$ cat src/rtl/rr_hold_arbiter.sv
// Registered round-robin arbiter with hold-until-release grants and a hold-time watchdog.
// A grant is kept until done, the holder drops its request, or it is held for MAX_HOLD cycles.
module rr_hold_arbiter #(
    parameter int N        = 4,
    parameter int MAX_HOLD = 16,
    localparam int IDW     = (N > 1) ? $clog2(N) : 1
) (
    input  logic           clk,
    input  logic           rst,
    input  logic [N-1:0]   req,
    input  logic           done,
    output logic [N-1:0]   grant,
    output logic [IDW-1:0] grant_id,
    output logic           busy,
    output logic           timeout_err,
    output logic [IDW-1:0] err_id
);

    localparam int HCW = $clog2(MAX_HOLD + 2);

    typedef enum logic {IDLE = 1'b0, GRANT = 1'b1} state_t;

    state_t           state_q, state_d;
    logic [N-1:0]     grant_q, grant_d;
    logic [IDW-1:0]   grant_id_q, grant_id_d;
    logic [IDW-1:0]   ptr_q, ptr_d;
    logic [HCW-1:0]   hold_cnt_q, hold_cnt_d;
    logic             timeout_err_q, timeout_err_d;
    logic [IDW-1:0]   err_id_q, err_id_d;

    logic             holder_req;
    logic             timeout_hit;
    logic             release_evt;
    logic [IDW-1:0]   next_ptr;
    logic [IDW-1:0]   arb_base;
    logic [N-1:0]     arb_cand;
    logic             arb_go;
    logic             arb_found;
    logic [IDW-1:0]   arb_id;

    always_ff @(posedge clk) begin
        if (!rst) begin
            state_q       <= IDLE;
            grant_q       <= '0;
            grant_id_q    <= '0;
            ptr_q         <= '0;
            hold_cnt_q    <= '0;
            timeout_err_q <= 1'b0;
            err_id_q      <= '0;
        end else begin
            state_q       <= state_d;
            grant_q       <= grant_d;
            grant_id_q    <= grant_id_d;
            ptr_q         <= ptr_d;
            hold_cnt_q    <= hold_cnt_d;
            timeout_err_q <= timeout_err_d;
            err_id_q      <= err_id_d;
        end
    end

    // Release detection; done takes precedence over the watchdog.
    always_comb begin
        holder_req  = req[grant_id_q];
        timeout_hit = (state_q == GRANT) && (MAX_HOLD != 0) &&
                      (hold_cnt_q == HCW'(MAX_HOLD)) && !done;
        release_evt = (state_q == GRANT) && (done || !holder_req || timeout_hit);
        next_ptr    = (grant_id_q == IDW'(N - 1)) ? '0 : grant_id_q + IDW'(1);
        arb_base    = release_evt ? next_ptr : ptr_q;
        // A holder forcibly released by the watchdog sits out the same-cycle re-arbitration.
        arb_cand    = req & ~((release_evt && timeout_hit) ? grant_q : '0);
        arb_go      = (state_q == IDLE) || release_evt;
    end

    always_comb begin
        arb_found = 1'b0;
        arb_id    = '0;
        for (int i = 0; i < N; i++) begin
            if (!arb_found && arb_cand[(int'(arb_base) + i) % N]) begin
                arb_found = 1'b1;
                arb_id    = IDW'((int'(arb_base) + i) % N);
            end
        end
    end

    always_comb begin
        state_d = state_q;
        case (state_q)
            IDLE:    if (arb_found) state_d = GRANT;
            GRANT:   if (release_evt && !arb_found) state_d = IDLE;
            default: state_d = IDLE;
        endcase
    end

    always_comb begin
        grant_d       = grant_q;
        grant_id_d    = grant_id_q;
        ptr_d         = ptr_q;
        hold_cnt_d    = hold_cnt_q;
        timeout_err_d = 1'b0;
        err_id_d      = err_id_q;

        if (arb_go && arb_found) begin
            grant_d    = N'(1) << arb_id;
            grant_id_d = arb_id;
            hold_cnt_d = HCW'(1);
        end else if (release_evt) begin
            grant_d    = '0;
            grant_id_d = '0;
            hold_cnt_d = '0;
        end else if ((state_q == GRANT) && (MAX_HOLD != 0) &&
                     (hold_cnt_q != HCW'(MAX_HOLD))) begin
            hold_cnt_d = hold_cnt_q + HCW'(1);
        end

        if (release_evt) ptr_d = next_ptr;

        if (release_evt && timeout_hit) begin
            timeout_err_d = 1'b1;
            err_id_d      = grant_id_q;
        end
    end

    assign grant       = grant_q;
    assign grant_id    = grant_id_q;
    assign busy        = |grant_q;
    assign timeout_err = timeout_err_q;
    assign err_id      = err_id_q;

endmodule

$ cat config.mk
export PLATFORM = ihp-sg13g2
export DESIGN_NAME = rr_hold_arbiter
export DESIGN_NICKNAME = d
export VERILOG_FILES = /design/src/rtl/rr_hold_arbiter.sv
export SDC_FILE = /design/constraint.sdc
export NUM_CORES = 1
export LEC_CHECK = 0
export CAP_MARGIN = 40
export CORE_AREA = 20 20 83 86
export CTS_CLUSTER_DIAMETER = 150
export CTS_CLUSTER_SIZE = 7
export DETAILED_ROUTE_END_ITERATION = 6
export DIE_AREA = 0 0 103 106
export DONT_BUFFER_PORTS = 1
export PLACE_DENSITY = 0.7
export SETUP_SLACK_MARGIN = 0.02
export SYNTH_ARGS = -nofsm -noshare
export SYNTH_HDL_FRONTEND = slang
export SYNTH_SLANG_ARGS = --single-unit
export TNS_END_PERCENT = 30
$ cat constraint.sdc
create_clock -name clk -period 1.35 [get_ports clk]
set_input_delay 0.27 -clock clk [delete_from_list [all_inputs] [get_ports clk]]
set_output_delay 0.27 -clock clk [all_outputs]
set_load 0.03 [all_outputs]
# After elaboration in Yosys (flattened, before gate mapping)
# Index checks and enable logic that the tools add are counted.
[classes] magnitude_cmp=5 eq_ne=3 div_mod_pow=0 n_shift=1 n_addsub=5 muxes=35 n_reduce_logical=26 n_bitwise=7 mul=0
[ops] op="1-bit 2-to-1 mux" n=18
[ops] op="2-bit 2-to-1 mux" n=8
[ops] op="3-bit by 4-bit less-than comparator with 1-bit output (second input constant)" n=3
[ops] op="4-bit 2-to-1 mux" n=3
[ops] op="1-bit binary-select mux with 2-bit select" n=5
[ops] op="1-bit logical AND" n=10
[ops] op="1-bit logical NOT" n=6
[ops] op="2-bit by 3-bit less-than comparator with 1-bit output (second input constant)" n=2
[ops] op="2-bit OR reduction" n=3
[ops] op="5-bit by 1-bit adder with 5-bit output (second input constant)" n=1
[ops] op="5-bit equality test (second input constant)" n=1
[ops] op="5-bit inequality test (second input constant)" n=1
[ops] op="2-bit by 1-bit adder with 2-bit output (second input constant)" n=2
[ops] op="2-bit adder (second input constant)" n=2
[ops] op="4-bit bitwise AND" n=1
[ops] op="4-bit NOT" n=1
[ops] op="4-bit OR reduction" n=1
[ops] op="1-bit by 2-bit left shift with 4-bit output (first input constant)" n=1
[ops] op="1-bit bitwise AND (first input constant)" n=3
[ops] op="1-bit logical OR" n=3
[ops] op="3-bit nonzero test" n=1
[ops] op="3-bit OR reduction" n=1
[ops] op="2-bit equality test (second input constant)" n=1
[ops] op="1-bit NOT" n=2
[ops] op="other kinds (2)" n=2
[word_totals] wordCells=90 n_memories=0 mem_bits_ro=0 inputBits=7 ram_bits=0 output_inout_bits=10 latchBits=0 regBits=17

# Logic depth before layout (Yosys ltp)
# Gate-level depths: netlist (run 1).
[logic_depth] ltp_word=26 depth_mapped=7

# Worst setup path after synthesis (run 1)
# OpenSTA, ideal clock, no wires.
[synth_timing] kind="register -> register" start="reg grant_id_q[0], in the netlist grant_id[0]" end="reg grant_q[3], in the netlist grant[3]" required_ns=1.232 arrival_time_ns=1.454 path_stages_with_launch=8 period_less_slack_ns=1.572 path_slack_ns=-0.222 setup_ns=0.118 cell_sequence="dfrbpq_1 > mux2_1 > a22oi_1 > o21ai_1 > mux2_2 > mux2_1 > a221oi_1 > a21o_1"
[synth_between] elab_chain_cells=24
[synth_lines] element="start: declaration" line_no="25" text="logic [IDW-1:0] grant_id_q, grant_id_d;"
[synth_lines] element="start signal: assignment" line_no="53" text="grant_id_q <= grant_id_d;"
[synth_lines] element="parallel branches: the longest is 24 deep, another holds 2-bit by 1-bit adder with 2-bit output"
[synth_lines] element="end signal: assignment" line_no="52" text="grant_q <= grant_d;"
[synth_lines] element="end: declaration" line_no="24" text="logic [N-1:0] grant_q, grant_d;"
# Parallel ways; which one is timed is not known. The select of a mux whose other input is x is not followed.
# A chain may end at the register's enable or synchronous reset.

# Final worst setup path (run 1)
# Same ends and word-level chain as after synthesis.

==> reports/results.ini, run 1 <==
[pwr]
ir_drop_uv = 2820
power_mw = 1.21
leakagePower_nw = 94.7
power.density_mw_per_mm2 = 503

[logic_synthesis]
ys_warn_count = 1
synth_cells = 113
syn_area_mm2 = 0.00184
ys_types = 24
ys_seq_area_share_pct = 45.4
synth_top_cell_by_area = dfrbpq_1
ys_seq_elements = 17
synth_top_area_share_pct = 45.4
avgSynthCellArea_um2 = 16.2
synth.area.top_cells = dfrbpq_1 (45%), and2_1 (5.9%), a21o_1 (5.5%), mux2_1 (4.0%), o21ai_1 (4.0%)

[placed_design]
gp_congestion = 0.527
hpwlAfterDp_um = 2950
dpl_worst_slack_ns = -0.200
io_buffer_count = 0
place_inst = 166

[critical_path]
worstPathRequired_ns = 1.43
startpoint_type = flip-flop
crit_path_end_kind = flip-flop
worstSetupPathType = reg -> reg
crit_fanout = 5
cp.arrival_ns = 1.60

[sta]
period_needed_ns = 1.52
worst_slew_pin_slew_ns = 0.192
skew_ns = 0.0109
fin_setup_tns_ns = -0.777
final_hold_viol_count = 0
drv_fanout = 0
layout_setup_ws_ns = -0.173
slew_violations = 0
min_period_over_period_pct = 113
fmax_mhz = 657
rsz0062_at_grt = yes
setup_violations = 6
slew_headroom_pct = 92.3

[clocking]
cts_max_level = 2
ctsHoldBuffers = 0
cts_buffers = 5
cts_buffer_depth = 2
cts_tree = built
cts.clk_slew.worst_paths_ns = 0.06
clock_latency_ns = 0.19
cts.sinks = 17
cts-root-buf = buf_2

[grt]
grt_overflow = 0
grt_pass1_wl_um = 5940
grt_use_total_pct = 5.02
antenna_found_initial = 0
grt_pass1_vias = 990
grt_max_degree = 9

[cells_and_area]
final_cell_mix = buf_1 (46), tiehi (17), and2_1 (12)
final_util_pct = 63.9
stdcell_count = 185
mostFrequentLayoutCell = buf_1
diodes = 0
drive_above_1_share_pct = 13.5
nets = 191
syn_to_final_growth_pct = 31.3

[routing]
num_vias = 1028
wl_um = 3790
drc = 0
viasPerCell = 5.56
ant_nets = 0
dr_wl_metal3_um = 1500
drt_pass1_iterations = 4
first_iter_violations = 77
wl_metal4_um = 216
wl_metal2_um = 2070
wl_per_cell_um = 20.5

[die]
io_pins = 17
start_util_pct = 48.7
die_h_um = 106
rows = 16
dieArea_mm2 = 0.0109
fp.dieW_um = 103
nWellTaps = 0
core_area_mm2 = 0.00377

[job]
maxCapViolations = 0

[outcome]
status = finished, violations left
violations = negative setup slack

[worst_hold_path]
min_path_type = in -> reg

[sequential cells by signal, indices dropped and copies added, names as in the netlist]
signal / count
hold_cnt_q: 5
grant: 4
err_id: 2
grant_id: 2
ptr_q: 2
state_q: 1
timeout_err: 1
[cell type report]
cell class | count | area, µm²
inverters | 2 | 10.9
clock buffers | 5 | 45.4
repair buffers | 48 | 352
fillers | 210 | 1360
flip-flops and latches | 17 | 844
clock inverters | 3 | 16.3
multi-input cells | 93 | 1020
tie cells | 17 | 123
[worst max-delay path: stages (launching register included)]
cell	delay, ns
dfrbpq_2	0.21
mux2_1	0.16
a22oi_1	0.14
o21ai_1	0.14
mux2_2	0.20
mux2_1	0.18
a221oi_1	0.16
buf_2	0.13
a21o_1	0.10
[cells in the mapped netlist, drive strengths merged]
cell type and number:
dfrbpq 17, and2 12, nor2 10, a21o 8, nand2 8, o21ai 8
mux2 7, a21oi 6, nand4 5, nor2b 5, xor2 5, a22oi 4
nand2b 4, a221oi 2, inv 2, nand3 2, nor3 2, or2 2
or3 1, or4 1, tiehi 1, xnor2 1
[kinds of logic (layout without fill, tap and decap cells)]
group | after synthesis | count (layout) | synth area share [%]
muxes | 7 | 7 | 7.21
and+or+nand+nor | 52 | 52 | 25.3
DFF | 17 | 17 | 45.4
buffers and inverters | 2 | 58 | 0.593
AOI/OAI and AO/OA | 28 | 28 | 16.4
other | 1 | 17 | 0.395
xor gates and xnor gates | 6 | 6 | 4.74
[where the power goes]
group	switching, mW	internal (mW)
clock	0.119	0.0803
sequential	0.0152	0.728
combinational	0.150	0.120
[final timing paths]
path / slack (ns) / cells past startpoint / to / start
setup / recovery: -0.17 / 8 / grant[3] / grant_id[0]
hold / removal: 0.16 / 1 / ptr_q[1] / rst
setup reg to reg: -0.17 / 8 / grant[3] / grant_id[0]
hold reg to reg: 0.36 / 2 / hold_cnt_q[4] / hold_cnt_q[4]
[repair_timing]
action	CTS	global route
setup buffers	6	5
resized for setup	3	8
endpoints found under the setup margin	11	11
pin swaps	7	10
[layer usage]
layer	GRT usage (%)	share of wire, %
Metal2	14.0	55
Metal3	7.14	40
Metal4	0	5.7
Metal5	0	0
[stage by stage]
step / area, µm² / hold WS [ns]
2_1_floorplan: 1960 / 0.317
3_3_place_gp: 2230 / 0.340
3_5_place_dp: 2230 / 0.348
4_1_cts: 2350 / 0.148
5_1_grt: 2410 / 0.131
6_report: 2410 / 0.156
Note: power is estimated with default switching activity, not from simulation.
==> run 2, diff against run 1 <==
- PLACE_DENSITY: 0.7 -> not set
- PLACE_DENSITY_LB_ADDON: not set -> 0.2
- clock period: 1.35 -> 1.4 ns (I/O delays scaled with it)
==> run 2 against run 1 <==
Net effect:
- the flow still finishes with violations (negative setup slack)
- cell count is 3.2% lower
- maximum frequency is 2.3% higher
- hold slack better by 0.0034 ns
- combinational power is 6% lower
- critical endpoint is now grant[1]
==> reports/results.ini, run 2 (synthesis results as in run 1) <==
[outcome]
status = finished, violations left
violations = negative setup slack

[cells_and_area]
final_util_pct = 62.3  ; -1.6 points
mostFrequentLayoutCell = buf_1
top_register = hold_cnt_q
largest_register_ffs = 5  ; unchanged
nets = 185  ; -3.1%
final_cell_mix = buf_1 (36), tiehi (17), dfrbpq_1 (15)
syn_to_final_growth_pct = 28.1
diodes = 0  ; unchanged
drive_above_1_share_pct = 11.7  ; -1.8 points
n_fill_cell = 206  ; -1.9%

[placed_design]
hpwlAfterDp_um = 3100  ; +5.2%
io_buffer_count = 0  ; unchanged
gp_congestion = 0.525  ; -0.27%

[critical_path]
startpoint_type = flip-flop
worstPathRequired_ns = 1.48  ; +0.05 ns
crit_family = simple AND/OR/NAND/NOR gates
cp_cell_sequence = nor3_1 -> buf_2 -> nand4_1 -> buf_1 -> and2_1 -> a21o_1 -> mux2_2 -> a21o_1 -> a21o_1
worstSetupPathType = reg -> reg
critPathSlowestCell = dfrbpq_1
crit_fanout = 4  ; -1
path_buf_inv = 2  ; +1
crit_path_end_kind = flip-flop
rrSetupSlack_ns = -0.09  ; +0.08 ns
cp.arrival_ns = 1.57  ; -0.03 ns
slowest_delay_ns = 0.20  ; about the same
worst_path_most_repeated_cell = a21o_1

[die]
dieArea_mm2 = 0.0109  ; unchanged
core_area_mm2 = 0.00377  ; unchanged
start_util_pct = 48.7  ; unchanged
fp.dieW_um = 103  ; unchanged
nWellTaps = 0  ; unchanged
die_h_um = 106  ; unchanged
rows = 16  ; unchanged
io_pins = 17  ; unchanged

[job]
maxCapViolations = 0  ; unchanged

[sta]
fin_setup_tns_ns = -0.379  ; +0.398 ns
final_hold_viol_count = 0  ; unchanged
min_period_over_period_pct = 106  ; -6.5 points
skew_ns = 0.00807  ; -0.00283 ns
drv_fanout = 0  ; unchanged
layout_setup_ws_ns = -0.0884  ; +0.0845 ns
setup_violations = 6  ; unchanged
worst_slew_pin_slew_ns = 0.192  ; -0.000143 ns
period_needed_ns = 1.49  ; -0.0345 ns
slew_violations = 0  ; unchanged
slew_headroom_pct = 92.3  ; about the same
fmax_mhz = 672  ; +2.3%
rsz0062_at_grt = yes

[grt]
grt_overflow = 0  ; unchanged
grt_pass1_vias = 998  ; +0.81%
grt_pass1_wl_um = 6180  ; +4.1%
grt_use_total_pct = 5.23  ; +0.21 points
antenna_found_initial = 0  ; unchanged
grt_max_degree = 9  ; unchanged

[pwr]
leakagePower_nw = 98.0  ; +3.5%
power.density_mw_per_mm2 = 493  ; -1.9%
ir_drop_uv = 9610  ; +240%

[clocking]
cts.sinks = 17  ; unchanged
cts-root-buf = buf_2
clock_latency_ns = 0.19  ; about the same
cts_buffers = 5  ; unchanged
ctsHoldBuffers = 0  ; unchanged
cts.clk_slew.worst_paths_ns = 0.06  ; about the same
cts_tree = built
cts_buffer_depth = 2  ; unchanged
cts_max_level = 2  ; unchanged

[routing]
viasPerCell = 5.69  ; +2.4%
wl_per_cell_um = 21.8  ; +6.6%
first_iter_violations = 55  ; -29%
num_vias = 1019  ; -0.88%
wl_metal2_um = 2160  ; +4.5%
ant_nets = 0  ; unchanged
drt_pass1_iterations = 4  ; unchanged
dr_wl_metal3_um = 1490  ; -0.53%
drc = 0  ; unchanged
wl_metal4_um = 252  ; +17%
wl_um = 3910  ; +3.2%

[worst_hold_path]
min_path_type = in -> reg

## run 2: cell types whose count changed in the layout (fill, tap and decap cells not counted)
cell      previous run  this run
a21oi_1              3         5
nor3_1               1         2
buf_2                7        10
dfrbpq_1            11        15
dfrbpq_2             6         2
nor3_2               1         0
nand2_2              1         0
buf_4                0         1
buf_1               46        36
a21oi_2              3         1
nand2_1              7         8
## run 2: final timing paths
check	start	to	cells after the start
worst max-delay path	hold_cnt_q[1]	grant[1]	9
worst min-delay path	rst	state_q	2
worst min register to register	hold_cnt_q[4]	hold_cnt_q[4]	2
worst max register to register	hold_cnt_q[1]	grant[1]	9
## run 2: cell type report
| cell class | instances | area, µm² | share of cell area [%] |
|---|---|---|---|
| clock buffers | 5 | 45.4 | 1.93 |
| clock inverters | 3 | 16.3 | 0.694 |
| inverters | 2 | 10.9 | 0.463 |
| multi-input cells | 93 | 998 | 42.4 |
| flip-flops and latches | 17 | 836 | 35.6 |
| tie cells | 17 | 123 | 5.25 |
| repair buffers | 42 | 321 | 13.7 |
## run 2: per-stage QoR
step	total power [mW]	std cells	hold WS [ns]	worst slack [ns]	instance area, µm²
after floorplan	0.888	129	0.317	-0.0714	1960
after global placement	0.962	164	0.343	-0.126	2220
after detailed placement	0.967	164	0.349	-0.157	2220
after CTS	1.17	176	0.153	-0.0586	2320
after global routing	1.22	179	0.141	-0.204	2350
final	1.16	179	0.159	-0.0884	2350
## run 2: layer usage
layer   part of all wire [%]  track usage (%)  vias up
Metal1                     -                -      528
Metal3                    38             7.34       49
Metal4                   6.4                0        0
Metal2                    55             14.7      442
Metal5                     0                0        -
## run 2: repair_timing
item                       CTS  global route
setup buffers                4             3
setup endpoints to repair   10            11
resized for setup            1             2
gates cloned                 0             0
pin swaps                    7             5
## run 2: power by group
group          switching [mW]  internal (mW)
Clock                   0.116         0.0774
Sequential             0.0133          0.701
Combinational           0.140          0.113
Total                   0.269          0.891
==> run 3, diff against run 2 <==
--- a/config.mk
+++ b/config.mk
@@ -7,2 +7,3 @@
 export LEC_CHECK = 0
+export ABC_AREA = 1
 export CAP_MARGIN = 40
==> constraint.sdc (replaced) <==
create_clock -name clk -period 1.4 [get_ports clk]
set_input_delay 0.07 -clock clk [delete_from_list [all_inputs] [get_ports clk]]
set_output_delay 0.07 -clock clk [all_outputs]
set_load 0.03 [all_outputs]
==> run 3 against run 2 <==
Net effect:
- combinational power increased to 3.9 times the previous value
- synthesized area increased by 16%
- worst setup slack got worse by 0.19 ns
- largest cell class unchanged
- sequential power increased by 12%
- design area increased by 24%
- the flow still finishes with violations (negative setup slack)
- maximum frequency decreased by 11%
- synthesized cell count increased by 52%
- cell count increased by 45%
==> reports/results.ini, run 3 <==
[outcome]
status = finished, violations left
violations = negative setup slack

[grt]
grt_overflow = 0  ; unchanged
grt_max_degree = 9  ; unchanged
antenna_found_initial = 0  ; unchanged
grt_pass1_wl_um = 7330  ; +19%
grt_pass1_vias = 1217  ; +22%
grt_use_total_pct = 6.23  ; +1.0 points

[logic_synthesis]
ys_seq_elements = 17  ; unchanged
synth.area.top_cells = dfrbpq_1 (39%), nand2_1 (16%), nand2_2 (6.1%), nand3_1 (6.0%), nor2_1 (5.8%)
avgSynthCellArea_um2 = 12.4  ; -24%
ys_seq_area_share_pct = 39.0  ; -6.3 points
ys.flop_type = dfrbpq_1
syn_area_mm2 = 0.00213  ; +16%
synth_cells = 172  ; +52%
ys_types = 22  ; -8.3%
yosysMostFrequentCell = nand2_1
ys_top_cells_by_count = nand2_1 (48), inv_1 (22), dfrbpq_1 (17), nor2_1 (17), nand3_1 (14)
ys_warn_count = 1  ; unchanged
synth_top_cell_by_area = dfrbpq_1
synth_top_area_share_pct = 39.0  ; -6.3 points

[critical_path]
rr_worst_depth = 18  ; +9
slowest_delay_ns = 0.20  ; about the same
crit_fanout = 7  ; +3
cp.arrival_ns = 1.75  ; +0.18 ns
r2r_start = hold_cnt_q[0]
path_buf_inv = 2  ; unchanged
cp_cell_sequence = nor2_2 -> nand2_2 -> nor2b_2 -> nor2b_2 -> nand2_2 -> nand2_2 -> nand2_2 -> nand2_2 -> buf_1 -> nand2_2 -> nand2_2 -> inv_1 -> nand2_1 -> o21ai_1 -> a21oi_2 -> nor2_2 -> nand2_2 -> nand2_1
startpoint_type = flip-flop
crit_start = hold_cnt_q[0]
crit_path_end_kind = flip-flop
worst_path_most_repeated_cell = nand2_2
worstSetupPathType = reg -> reg
crit_family = simple AND/OR/NAND/NOR gates
path_depth = 18  ; +9
rrSetupSlack_ns = -0.28  ; -0.19 ns
critPathSlowestCell = dfrbpq_2
r2r-end = grant[3]
worstPathRequired_ns = 1.47  ; about the same

[die]
start_util_pct = 56.5  ; +7.9 points
rows = 16  ; unchanged
die_h_um = 106  ; unchanged
dieArea_mm2 = 0.0109  ; unchanged
fp.dieW_um = 103  ; unchanged
nWellTaps = 0  ; unchanged
core_area_mm2 = 0.00377  ; unchanged
io_pins = 17  ; unchanged

[worst_hold_path]
hold_start = rst
hold_depth = 2  ; unchanged
worstHoldEndpoint = timeout_err
min_path_type = in -> reg

[clocking]
cts-root-buf = buf_2
cts.clk_slew.worst_paths_ns = 0.06  ; about the same
cts_max_level = 2  ; unchanged
cts_tree = built
cts.sinks = 17  ; unchanged
cts_buffers = 5  ; unchanged
clock_latency_ns = 0.19  ; about the same
cts_buffer_depth = 2  ; unchanged

[sta]
worst_slew_pin_slew_ns = 0.293  ; +0.100 ns
final_hold_viol_count = 0  ; unchanged
skew_ns = 0.00523  ; -0.00284 ns
layout_setup_ws_ns = -0.278  ; -0.190 ns
slew_violations = 0  ; unchanged
fmax_mhz = 596  ; -11%
rsz0062_at_grt = yes
min_period_over_period_pct = 120  ; +14 points
fin_setup_tns_ns = -2.70  ; -2.32 ns
drv_fanout = 0  ; unchanged
holdWs_ns = 0.0666  ; -0.0925 ns
setup_violations = 12  ; +6
period_needed_ns = 1.68  ; +0.190 ns
slew_headroom_pct = 88.3  ; -4.0 points

[routing]
wl_per_cell_um = 18.9  ; -13%
first_iter_violations = 212  ; +290%
drt_pass1_iterations = 4  ; unchanged
wl_um = 4910  ; +26%
drc = 0  ; unchanged
num_vias = 1389  ; +36%
wl_metal4_um = 334  ; +33%
wl_metal2_um = 2850  ; +32%
dr_wl_metal3_um = 1730  ; +16%
viasPerCell = 5.34  ; -6.2%
ant_nets = 0  ; unchanged

[cells_and_area]
diodes = 0  ; unchanged
n_fill_cell = 178  ; -14%
largest_register_ffs = 5  ; unchanged
final_util_pct = 77.4  ; +15 points
nets = 266  ; +44%
top_register = hold_cnt_q
mostFrequentLayoutCell = buf_1
syn_to_final_growth_pct = 36.8
stdcell_count = 260  ; +45%
multi_input_area_mm2 = 0.00125  ; +25%
final_cell_mix = buf_1 (59), nand2_2 (32), nand2_1 (28)
drive_above_1_share_pct = 26.9  ; +15 points
register_area_um2 = 840  ; +0.43%

[pwr]
leakagePower_nw = 68.8  ; -30%
power.density_mw_per_mm2 = 679  ; +38%
ir_drop_uv = 10500  ; +9.2%

[placed_design]
gp_congestion = 0.473  ; -10%
hpwlAfterDp_um = 3670  ; +19%
io_buffer_count = 0  ; unchanged
place_inst = 233  ; +42%

[job]
maxCapViolations = 0  ; unchanged

run 3: per-layer routing:
metal | global-route usage [%] | share of wire, % | up-vias
Metal3 | 7.64 | 35 | 71
Metal4 | 0.0920 | 6.8 | 0
Metal2 | 19.0 | 58 | 613
Metal5 | 0 | 0 | -
Metal1 | - | - | 705
run 3: how the worst max path moves through the flow:
stage	to	slack [ns]
floorplan	grant_id[1]	-0.03
global placement	grant_id[0]	-0.09
detailed placement	grant[0]	-0.22
CTS	grant[0]	-0.19
global route	grant[3]	-0.42
finish	grant[3]	-0.28
run 3: metrics by stage:
stage | total power [mW] | setup WS [ns] | cell area (µm²)
after floorplan | 1.38 | -0.0340 | 2310
after global placement | 1.60 | -0.0927 | 2630
after detailed placement | 1.64 | -0.216 | 2630
after CTS | 1.91 | -0.191 | 2850
after global routing | 2.11 | -0.420 | 2920
final | 1.98 | -0.278 | 2920
run 3: area by class of cell:
type / instances / share of cell area, %
clock buffers: 5 / 1.55
flip-flops and latches: 17 / 28.8
repair buffers: 65 / 17.0
clock inverters: 3 / 0.559
tie cells: 17 / 4.23
multi-input cells: 128 / 42.9
inverters: 25 / 5.03
run 3: where the power goes:
group          switching [mW]  internal, mW  total [mW]
clock network           0.113        0.0774       0.191
registers              0.0338         0.767       0.801
logic                   0.621         0.368       0.989
total                   0.768          1.21        1.98
run 3: worst reg2reg max path: stages (launching register included):
cell and delay, ns:
dfrbpq_2 0.20, nor2_2 0.08, nand2_2 0.07, nor2b_2 0.09, nor2b_2 0.05, nand2_2 0.06
nand2_2 0.08, nand2_2 0.04, nand2_2 0.11, buf_1 0.11, nand2_2 0.04, nand2_2 0.09
inv_1 0.07, nand2_1 0.06, o21ai_1 0.14, a21oi_2 0.09, nor2_2 0.10, nand2_2 0.06
nand2_1 0.04
run 3: cell families (layout without fill, tap and decap cells):
family,Yosys count,in the layout,share of synthesized area [%]
xor+xnor,5,5,3.40
other cells,1,17,0.340
buf+inv,26,98,7.91
compound gates,18,18,8.08
simple gates,105,105,41.2
flops,17,17,39.0
run 3: timing repair:
action | CTS | global route
setup buffers | 12 | 6
gates resized for setup | 13 | 8
pin swaps | 14 | 5
endpoints found under the hold margin | 2 | 0
cloned | 0 | 0
hold buffers | 1 | 0
endpoints found under the setup margin | 11 | 12
